--- config.mk ---
export PLATFORM = asap7
export DESIGN_NAME = branch_cmp_arbiter_flat
export DESIGN_NICKNAME = d
export VERILOG_FILES = /design/src/rtl/branch_cmp_arbiter_if.sv /design/src/rtl/branch_cmp_arbiter.sv /design/src/flat_wrapper.sv
export SDC_FILE = /design/constraint.sdc
export NUM_CORES = 1
export LEC_CHECK = 0
export BUFFER_PORTS_ARGS = -buffer_cell BUFx4_ASAP7_75t_R
export CORE_UTILIZATION = 46
export CORNER = BC
export DETAILED_ROUTE_END_ITERATION = 10
export PLACE_DENSITY = 0.82
export SETUP_SLACK_MARGIN = 15.0
export SYNTH_ARGS = -nofsm -noshare
export SYNTH_HDL_FRONTEND = slang
export SYNTH_SLANG_ARGS = --single-unit
--- constraint.sdc ---
# times in ps, capacitances in fF
create_clock -name i_clk -period 240 [get_ports i_clk]
set_input_delay 24 -clock i_clk [delete_from_list [all_inputs] [get_ports i_clk]]
set_output_delay 24 -clock i_clk [all_outputs]
set_load 2 [all_outputs]
--- src/rtl/branch_cmp_arbiter_if.sv ---
`default_nettype none
// ============================================================================
//  Module      : branch_cmp_arbiter_if
//  Description : Bundle of request / response / comparator signals shared
//                between branch_cmp_arbiter and its requesters.
//                slave  : arbiter side (drives grants, responses, comparator
//                         operands).
//                master : requester / environment side.
//  Ports       : i_req_valid/o_req_ready      per-requester request handshake
//                i_req_rs1/rs2_data, funct3    packed per-requester payload
//                o_rsp_valid/i_rsp_ready      per-requester response handshake
//                o_rsp_less/equal/taken/illegal shared response result
//                o_cmp_* / i_cmp_*             link to the shared comparator
//  Revision    : 1.0 - initial release
// ============================================================================
interface branch_cmp_arbiter_if #(
   parameter int NUM_REQ = 2
) ();
   logic [NUM_REQ-1:0]    i_req_valid;
   logic [NUM_REQ-1:0]    o_req_ready;
   logic [NUM_REQ*32-1:0] i_req_rs1_data;
   logic [NUM_REQ*32-1:0] i_req_rs2_data;
   logic [NUM_REQ*3-1:0]  i_req_funct3;
   logic [NUM_REQ-1:0]    o_rsp_valid;
   logic [NUM_REQ-1:0]    i_rsp_ready;
   logic                  o_rsp_less;
   logic                  o_rsp_equal;
   logic                  o_rsp_taken;
   logic                  o_rsp_illegal;
   logic [31:0]           o_cmp_rs1_data;
   logic [31:0]           o_cmp_rs2_data;
   logic                  o_cmp_br_un;
   logic                  i_cmp_br_less;
   logic                  i_cmp_br_equal;

   modport slave (
      input  i_req_valid, i_req_rs1_data, i_req_rs2_data, i_req_funct3,
      input  i_rsp_ready, i_cmp_br_less, i_cmp_br_equal,
      output o_req_ready, o_rsp_valid, o_rsp_less, o_rsp_equal,
      output o_rsp_taken, o_rsp_illegal,
      output o_cmp_rs1_data, o_cmp_rs2_data, o_cmp_br_un
   );

   modport master (
      output i_req_valid, i_req_rs1_data, i_req_rs2_data, i_req_funct3,
      output i_rsp_ready, i_cmp_br_less, i_cmp_br_equal,
      input  o_req_ready, o_rsp_valid, o_rsp_less, o_rsp_equal,
      input  o_rsp_taken, o_rsp_illegal,
      input  o_cmp_rs1_data, o_cmp_rs2_data, o_cmp_br_un
   );
endinterface
`default_nettype wire

--- src/rtl/branch_cmp_arbiter.sv ---
`default_nettype none
// ============================================================================
//  Module      : branch_cmp_arbiter
//  Description : Round-robin arbiter sharing one external 32-bit branch
//                comparator among NUM_REQ requesters. One transaction is in
//                flight at a time (IDLE -> CMP -> RESP). RISC-V branch funct3
//                is decoded into the comparator signedness control and a
//                taken / illegal result returned to the winning requester.
//  Ports       : i_clk   - clock
//                i_reset - synchronous active-high reset
//                bus     - branch_cmp_arbiter_if.slave (request, response and
//                          comparator signals)
//  Revision    : 1.0 - initial release
// ============================================================================
module branch_cmp_arbiter #(
   parameter int NUM_REQ = 2
) (
   input  logic                  i_clk,
   input  logic                  i_reset,
   branch_cmp_arbiter_if.slave   bus
);

   localparam int ID_W = $clog2(NUM_REQ);

   localparam logic [1:0] ST_IDLE = 2'd0;
   localparam logic [1:0] ST_CMP  = 2'd1;
   localparam logic [1:0] ST_RESP = 2'd2;

   logic [1:0]      r_state;
   logic [ID_W-1:0] r_rr_ptr;
   logic [ID_W-1:0] r_id;
   logic [31:0]     r_rs1;
   logic [31:0]     r_rs2;
   logic [2:0]      r_funct3;
   logic            r_less;
   logic            r_equal;
   logic            r_taken;
   logic            r_illegal;

   logic [NUM_REQ-1:0][31:0] w_rs1_arr;
   logic [NUM_REQ-1:0][31:0] w_rs2_arr;
   logic [NUM_REQ-1:0][2:0]  w_f3_arr;

   logic [ID_W-1:0] w_winner;
   logic [ID_W-1:0] w_idx;
   logic [ID_W:0]   w_sum;
   logic            w_found;
   logic            w_accept;
   logic            w_rsp_done;
   logic            w_taken;
   logic            w_illegal;

   // Unpack the flat per-requester buses and build the one-hot outputs.
   generate
      for (genvar k = 0; k < NUM_REQ; k++) begin : g_req
         assign w_rs1_arr[k] = bus.i_req_rs1_data[32*k +: 32];
         assign w_rs2_arr[k] = bus.i_req_rs2_data[32*k +: 32];
         assign w_f3_arr[k]  = bus.i_req_funct3[3*k +: 3];
         assign bus.o_req_ready[k] = w_accept && (w_winner == ID_W'(k));
         assign bus.o_rsp_valid[k] = (r_state == ST_RESP) && (r_id == ID_W'(k));
      end
   endgenerate

   // Round-robin search starting just after the last served requester.
   // The running index is kept one bit wider so the wrap is a single
   // conditional subtract instead of a modulo.
   always_comb begin
      w_found  = 1'b0;
      w_winner = '0;
      w_sum    = '0;
      w_idx    = '0;
      for (int off = 1; off <= NUM_REQ; off++) begin
         w_sum = {1'b0, r_rr_ptr} + (ID_W+1)'(off);
         if (w_sum >= (ID_W+1)'(NUM_REQ)) begin
            w_sum = w_sum - (ID_W+1)'(NUM_REQ);
         end
         w_idx = w_sum[ID_W-1:0];
         if (!w_found && bus.i_req_valid[w_idx]) begin
            w_found  = 1'b1;
            w_winner = w_idx;
         end
      end
   end

   // Reset blocks acceptance in the same cycle it is asserted.
   assign w_accept   = (r_state == ST_IDLE) && !i_reset && w_found;
   assign w_rsp_done = (r_state == ST_RESP) && bus.i_rsp_ready[r_id];

   // funct3 decode; 010/011 are flagged illegal but still compared.
   always_comb begin
      w_taken   = 1'b0;
      w_illegal = 1'b0;
      case (r_funct3)
         3'b000:         w_taken   = bus.i_cmp_br_equal;
         3'b001:         w_taken   = !bus.i_cmp_br_equal;
         3'b100, 3'b110: w_taken   = bus.i_cmp_br_less;
         3'b101, 3'b111: w_taken   = !bus.i_cmp_br_less;
         default:        w_illegal = 1'b1;
      endcase
   end

   always_ff @(posedge i_clk) begin
      if (i_reset) begin
         r_state   <= ST_IDLE;
         r_rr_ptr  <= ID_W'(NUM_REQ - 1);
         r_id      <= '0;
         r_rs1     <= '0;
         r_rs2     <= '0;
         r_funct3  <= '0;
         r_less    <= 1'b0;
         r_equal   <= 1'b0;
         r_taken   <= 1'b0;
         r_illegal <= 1'b0;
      end else begin
         case (r_state)
            ST_IDLE: begin
               if (w_accept) begin
                  r_rs1    <= w_rs1_arr[w_winner];
                  r_rs2    <= w_rs2_arr[w_winner];
                  r_funct3 <= w_f3_arr[w_winner];
                  r_id     <= w_winner;
                  r_state  <= ST_CMP;
               end
            end
            ST_CMP: begin
               r_less    <= bus.i_cmp_br_less;
               r_equal   <= bus.i_cmp_br_equal;
               r_taken   <= w_taken;
               r_illegal <= w_illegal;
               r_state   <= ST_RESP;
            end
            ST_RESP: begin
               if (w_rsp_done) begin
                  r_rr_ptr <= r_id;
                  r_state  <= ST_IDLE;
               end
            end
            default: r_state <= ST_IDLE;
         endcase
      end
   end

   assign bus.o_cmp_rs1_data = r_rs1;
   assign bus.o_cmp_rs2_data = r_rs2;
   assign bus.o_cmp_br_un    = r_funct3[1];
   assign bus.o_rsp_less     = r_less;
   assign bus.o_rsp_equal    = r_equal;
   assign bus.o_rsp_taken    = r_taken;
   assign bus.o_rsp_illegal  = r_illegal;

endmodule
`default_nettype wire

--- src/flat_wrapper.sv ---
// flat-port wrapper written by rule: the top's interface ports become plain ports
module branch_cmp_arbiter_flat 
#(
   parameter int NUM_REQ = 2
)
  (i_clk, i_reset, bus_i_req_valid, bus_i_req_rs1_data, bus_i_req_rs2_data, bus_i_req_funct3, bus_i_rsp_ready, bus_i_cmp_br_less, bus_i_cmp_br_equal, bus_o_req_ready, bus_o_rsp_valid, bus_o_rsp_less, bus_o_rsp_equal, bus_o_rsp_taken, bus_o_rsp_illegal, bus_o_cmp_rs1_data, bus_o_cmp_rs2_data, bus_o_cmp_br_un);
  branch_cmp_arbiter_if #(.NUM_REQ(NUM_REQ)) bus_i ();
  input  logic i_clk;
  input  logic i_reset;
  input wire logic [$bits(bus_i.i_req_valid)-1:0] bus_i_req_valid;
  input wire logic [$bits(bus_i.i_req_rs1_data)-1:0] bus_i_req_rs1_data;
  input wire logic [$bits(bus_i.i_req_rs2_data)-1:0] bus_i_req_rs2_data;
  input wire logic [$bits(bus_i.i_req_funct3)-1:0] bus_i_req_funct3;
  input wire logic [$bits(bus_i.i_rsp_ready)-1:0] bus_i_rsp_ready;
  input wire logic [$bits(bus_i.i_cmp_br_less)-1:0] bus_i_cmp_br_less;
  input wire logic [$bits(bus_i.i_cmp_br_equal)-1:0] bus_i_cmp_br_equal;
  output wire logic [$bits(bus_i.o_req_ready)-1:0] bus_o_req_ready;
  output wire logic [$bits(bus_i.o_rsp_valid)-1:0] bus_o_rsp_valid;
  output wire logic [$bits(bus_i.o_rsp_less)-1:0] bus_o_rsp_less;
  output wire logic [$bits(bus_i.o_rsp_equal)-1:0] bus_o_rsp_equal;
  output wire logic [$bits(bus_i.o_rsp_taken)-1:0] bus_o_rsp_taken;
  output wire logic [$bits(bus_i.o_rsp_illegal)-1:0] bus_o_rsp_illegal;
  output wire logic [$bits(bus_i.o_cmp_rs1_data)-1:0] bus_o_cmp_rs1_data;
  output wire logic [$bits(bus_i.o_cmp_rs2_data)-1:0] bus_o_cmp_rs2_data;
  output wire logic [$bits(bus_i.o_cmp_br_un)-1:0] bus_o_cmp_br_un;
  assign bus_i.i_req_valid = bus_i_req_valid;
  assign bus_i.i_req_rs1_data = bus_i_req_rs1_data;
  assign bus_i.i_req_rs2_data = bus_i_req_rs2_data;
  assign bus_i.i_req_funct3 = bus_i_req_funct3;
  assign bus_i.i_rsp_ready = bus_i_rsp_ready;
  assign bus_i.i_cmp_br_less = bus_i_cmp_br_less;
  assign bus_i.i_cmp_br_equal = bus_i_cmp_br_equal;
  assign bus_o_req_ready = bus_i.o_req_ready;
  assign bus_o_rsp_valid = bus_i.o_rsp_valid;
  assign bus_o_rsp_less = bus_i.o_rsp_less;
  assign bus_o_rsp_equal = bus_i.o_rsp_equal;
  assign bus_o_rsp_taken = bus_i.o_rsp_taken;
  assign bus_o_rsp_illegal = bus_i.o_rsp_illegal;
  assign bus_o_cmp_rs1_data = bus_i.o_cmp_rs1_data;
  assign bus_o_cmp_rs2_data = bus_i.o_cmp_rs2_data;
  assign bus_o_cmp_br_un = bus_i.o_cmp_br_un;
  branch_cmp_arbiter #(.NUM_REQ(NUM_REQ)) u_core (.i_clk(i_clk), .i_reset(i_reset), .bus(bus_i));
endmodule
==> run metrics, run 1 <==
ratio of cells with drive above 1 in the final layout=approximately three fifths; most frequent cells in the layout=BUFx4 (214), BUFx2 (150), INVx1 (74), DFFHQNx1 (74), NOR2x1 (71); status=completed; Final Instance Area=82.5 µm²; post-route minimum period=around 220 ps; WHS Endpoint=u_core.bus.o_cmp_rs2_data[7]; placed cell area=between 60 and 70 µm²; drt drc=0; Starting Density=47.1%; worst vdd ir=between 7000 and 8000 µV; Yosys top cell by area=DFFHQNx1; Buffers on Ports=approximately 210; crit-path max FO=18; Net Count, Synth=~490; Max Slew Vio Count=0; die area=roughly 150 µm²; final hold vios=0; Initial DRC Count=between 150 and 200; Detailed Routing Iterations Pass 1=4; clock-pin slew on the worst setup and hold paths=approximately 33 ps; Synth Instances=343; Power Dens Cells=16900 mW/mm²; clock sinks=between 70 and 80; # setup viols final=0; Seq/Total Area, Yosys=46.0%; Core Area=roughly 100 µm²; startpoint types=flop; FMAX=~4500 MHz; worst hold path cell count=3; vias in the first global route=4868; GPL Wtd Cong=about 0.56; syn avg cell area=around 0.14 µm²; Setup TNS=0 ps; critical path class=flop to flop; Register-to-Register Path Depth=6; worst path arrival time=between 200 and 300 ps; clk buf depth=2; RR Endpoint=u_core.bus.o_cmp_rs1_data[21]; root buffer cell=BUFx2; yosys warns=1; first-pass GRT wire length=approximately 2300 µm; Synth cell types=21; Worst Tran Pin Value=~80 ps; CP endpoint kind=flop; drt via density=about 6.0; placed wire-length estimate=1000 µm; Rows=37; Ports=between 200 and 250; H-tree depth=3; FF-to-FF Start=u_core.r_state[0]; final wirelength=~1500 µm; Layout Nets=about 840; Routed M4 length=around 170 µm; HP Class=input pin to flop; die height=12.2 µm; commonest non-fill, non-tap cell in the layout=BUFx4; synth-to-layout area growth=73.7%; register-to-register setup slack=19 ps; largest cells by area after synthesis=DFFHQNx1 (46%), NOR2x1 (13%), AO221x1 (11%), AO221x2 (10%), INVx1 (6.8%); DR vias=~4.7k; TritonCTS clock tree=done; Pleak=0.0498 µW; Synth Cell Area=roughly 48 µm²; chip width=roughly 12 µm; Routed M3 length=just under 700 µm; Hold Path Origin=bus_i_req_rs2_data[39]; ys flop type=DFFHQNx1; routed len/inst=approximately 1.9 µm; area fraction of the dominant cell type after synthesis=between 40% and 50%; total CTS buffers=9; wl on M2=~470 µm; antenna cell count=0; final period utilization=~90%; GRT Total Usage=around an eighth; CP required=roughly 280 ps; Clock Skew=4.16 ps; post-route ant nets=0; largest net degree at the start of global routing=36; Max-slew headroom=75.2%; Clock Latency Late Sink=~47 ps; Max Cap Viol=0; unrepaired setup endpoints after global routing=no; GRT overflow=0; ys async rst share=0%; #FFs+latches synth=75
[report_power, final]
part	internal, µW	switching [µW]
sequential	549	40.7
clock	178	191
combinational	280	156
[critical path: stages (launching register included)]
cell and delay [ps]:
DFFHQNx2 54, OA211x2 33, OR2x2 41, BUFx3 36, NOR2x1 10, AO221x1 17
BUFx2 14
[metrics by stage]
step / worst slack, ps / hold WS, ps / utilization, % / instances / total power [µW]
floorplan: 62.4 / 20.3 / - / 343 / 790
CTS: 14.8 / -3.41 / 80.4 / 760 / 1380
global placement: 39.4 / 39.9 / 69.2 / 617 / 959
detailed placement: 35.8 / 40.8 / 69.2 / 617 / 962
finish: 19.3 / 6.45 / 81.8 / 778 / 1390
global route: 16.3 / 3.91 / 81.8 / 778 / 1430
[layer usage]
| metal | vias to the layer above | part of all wire (%) | global-route usage, % |
|---|---|---|---|
| M6 | 0 | 0 | 0 |
| M2 | 2320 | 32 | 23.2 |
| M7 | - | 0 | 0 |
| M4 | 122 | 12 | 5.00 |
| M1 | 1875 | - | - |
| M3 | 375 | 47 | 23.8 |
| M5 | 0 | 8.6 | 7.17 |
[flip-flops by register name, indices dropped and copies added (netlist names)]
name,flops
u_core.bus.o_rsp_equal,1
u_core.r_rr_ptr,1
u_core.r_funct3,3
u_core.bus.o_rsp_less,1
u_core.bus.o_rsp_taken,1
u_core.r_state,2
u_core.bus.o_cmp_rs2_data,32
u_core.r_id,1
u_core.bus.o_rsp_illegal,1
u_core.bus.o_cmp_rs1_data,32
[synthesized netlist by cell type (2+ instances only)]
cell type / count
XNOR2x2: 2
INVx1: 74
AO221x1: 37
AND3x1: 4
BUFx12f: 4
BUFx2: 10
AO21x1: 6
NOR2x1: 71
BUFx6f: 2
BUFx3: 8
DFFHQNx1: 75
OA211x2: 5
OA21x2: 4
OAI21x1: 2
NAND2x1: 4
AO221x2: 30
[final cells by class]
cell class,instances,area [µm²]
clock buffers,11,1.53
inverters,75,3.31
repair buffers,369,33.5
clock inverters,5,0.467
flip-flops and latches,75,21.9
fillers,441,18.3
multi-input cells,169,19.7
well taps,74,2.16
[worst max path at each step]
| stage | cells after the start | from | endpoint |
|---|---|---|---|
| 2_1_floorplan | 7 | u_core.r_state[0] | u_core.r_funct3[0] |
| 3_3_place_gp | 5 | u_core.r_state[0] | u_core.r_funct3[0] |
| 3_5_place_dp | 5 | u_core.r_state[0] | u_core.bus.o_cmp_rs1_data[26] |
| 4_1_cts | 3 | u_core.r_state[0] | bus_o_req_ready[1] |
| 5_1_grt | 6 | u_core.r_state[0] | u_core.bus.o_cmp_rs2_data[15] |
| 6_report | 6 | u_core.r_state[0] | u_core.bus.o_cmp_rs1_data[21] |
[logic make-up after synthesis]
group	synth area share [%]
buffers and inverters	12.8
AO/OA/AOI/OAI	25.2
AND/OR/NAND/NOR	15.3
flip-flops	46.0
XOR/XNOR	0.675
[what timing repair did]
item,CTS,global route
gates resized for setup,1,1
setup buffers,0,4
setup endpoints to repair,1,3
hold endpoints to repair,71,8
hold buffers,127,14
pin swaps,0,1
Power figures use the tool's default switching activity.
==> run 2, diff against run 1 <==
PLACE_DENSITY = 0.94   (was 0.82)
==> run metrics, run 2 (synthesis gave the netlist of run 1 again) <==
DR vias=about 4.8k; unrepaired setup endpoints after global routing=no; Psw=~370 µW; root buffer cell=BUFx2; die area=roughly 150 µm²; M2 Resource Use GR=23.2%; clock-pin slew on the worst setup and hold paths=28 ps; busiest grt layer=M3; HP Class=input pin to flop; Core Area=roughly 100 µm²; antenna cell count=0; Detailed Routing Iterations Pass 1=4; final hold vios=0; Ports=about 220; placed wire-length estimate=between 1000 and 1500 µm; clk buf depth=2; CP required=279 ps; TritonCTS clock tree=done; vias in the first global route=a little under 5k; Worst Tran Pin Value=around 69 ps; Routed M3 length=between 700 and 800 µm; H-tree depth=3; drt via density=6.16; Setup TNS=0 ps; startpoint types=flop; clock sinks=75; Power Dens Cells=~17000 mW/mm²; GPL Wtd Cong=~0.55; M4 GRT Util=between 5 and 6%; die height=~12 µm; worst vdd ir=7230 µV; most frequent cells in the layout=BUFx4 (214), BUFx2 (150), INVx1 (74), DFFHQNx1 (74), NOR2x1 (71); part of the power in registers=42.4%; worst path arrival time=261 ps; Clock Latency Late Sink=roughly 48 ps; post-route ant nets=0; Max-slew headroom=about four fifths; commonest non-fill, non-tap cell in the layout=BUFx4; final core occ=81.7%; Max Slew Vio Count=0; first-pass GRT wire length=~2300 µm; Routed M4 length=188 µm; routed len/inst=~2 µm; wl on M2=around 470 µm; chip width=12.2 µm; largest net degree at the start of global routing=37; # setup viols final=0; share of total power in the clock network=a little over a quarter; post-route minimum period=221 ps; Starting Density=47.1%; crit-path max FO=36; GRT Total Usage=approximately an eighth; combinational group share of total power=31.5%; CP endpoint kind=flop; synth-to-layout area growth=73.4%; final period utilization=between 90% and 100%; critical path class=flop to flop; M3 capacity usage during global routing=approximately a quarter; final wirelength=roughly 1500 µm; Final Instance Area=approximately 80 µm²; Rows=37; GRT overflow=0; Initial DRC Count=166; Buffers on Ports=~210; total CTS buffers=9; switching share of power=a little over a quarter; Clock Skew=3.54 ps; status=completed; Pleak=a little under 0.05 µW; FMAX=4520 MHz; Max Cap Viol=0; ratio of cells with drive above 1 in the final layout=61.1%; drt drc=0; internal power contribution=approximately 1000 µW; placed cell area=between 60 and 70 µm²; Layout Nets=between 800 and 900
[run 2: cell types whose count changed in the layout (fill, tap and decap cells not counted), sizes merged]
cell and delta:
INV -4, AND3 +1
[run 2: cell type report]
class / instances / area (µm²)
repair buffers: 365 / 33.3
flip-flops and latches: 75 / 21.9
multi-input cells: 170 / 19.8
fillers: 363 / 18.5
inverters: 75 / 3.31
well taps: 74 / 2.16
clock buffers: 15 / 1.91
clock inverters: 1 / 0.0729
[run 2: final timing paths]
path / from / endpoint / slack (ps) / cells past startpoint
worst min register to register: u_core.r_rr_ptr / u_core.r_rr_ptr / 55 / 2
worst max register to register: u_core.r_state[1] / u_core.bus.o_cmp_rs2_data[22] / 19 / 6
worst min-delay path: bus_i_req_rs1_data[53] / u_core.bus.o_cmp_rs1_data[21] / 8 / 3
worst max-delay path: u_core.r_state[1] / u_core.bus.o_cmp_rs2_data[22] / 19 / 6
[run 2: stage by stage]
| step | worst slack (ps) | total power [µW] | hold slack [ps] | cells |
|---|---|---|---|---|
| after floorplan | 62.4 | 790 | 20.3 | 343 |
| after global placement | 35.9 | 958 | 40.1 | 615 |
| after detailed placement | 34.7 | 963 | 40.9 | 615 |
| after CTS | 23.6 | 1380 | -3.15 | 759 |
| after global routing | 16.5 | 1430 | 3.09 | 775 |
| final | 18.8 | 1390 | 7.70 | 775 |
[run 2: timing repair]
action,4_1_cts,5_1_grt
hold endpoints to repair,71,8
pin swaps,1,1
resized for setup,2,0
gates cloned,0,1
setup buffers,1,1
hold buffers,127,14
endpoints found under the setup margin,2,1
[run 2: layer usage]
layer  share of wire, %  vias to the layer above
M1                    -                     1871
M2                   30                     2331
M3                   50                      434
M4                   12                      137
M5                  7.6                        0
M6                    0                        0
M7                    0                        -
[run 2: worst max-delay path: stages, from the launching register on]
cell      delay [ps]
DFFHQNx2          55
AND3x1            31
OA211x2           25
BUFx3             23
BUFx6f            24
AO221x2           29
BUFx2             14
[run 2: power by group through the flow]
stage,Combinational [µW],Sequential [µW],Clock [µW]
floorplan,189,601,0
global placement,352,607,0
detailed placement,356,607,0
CTS,426,589,365
global route,456,594,380
finish,440,591,364
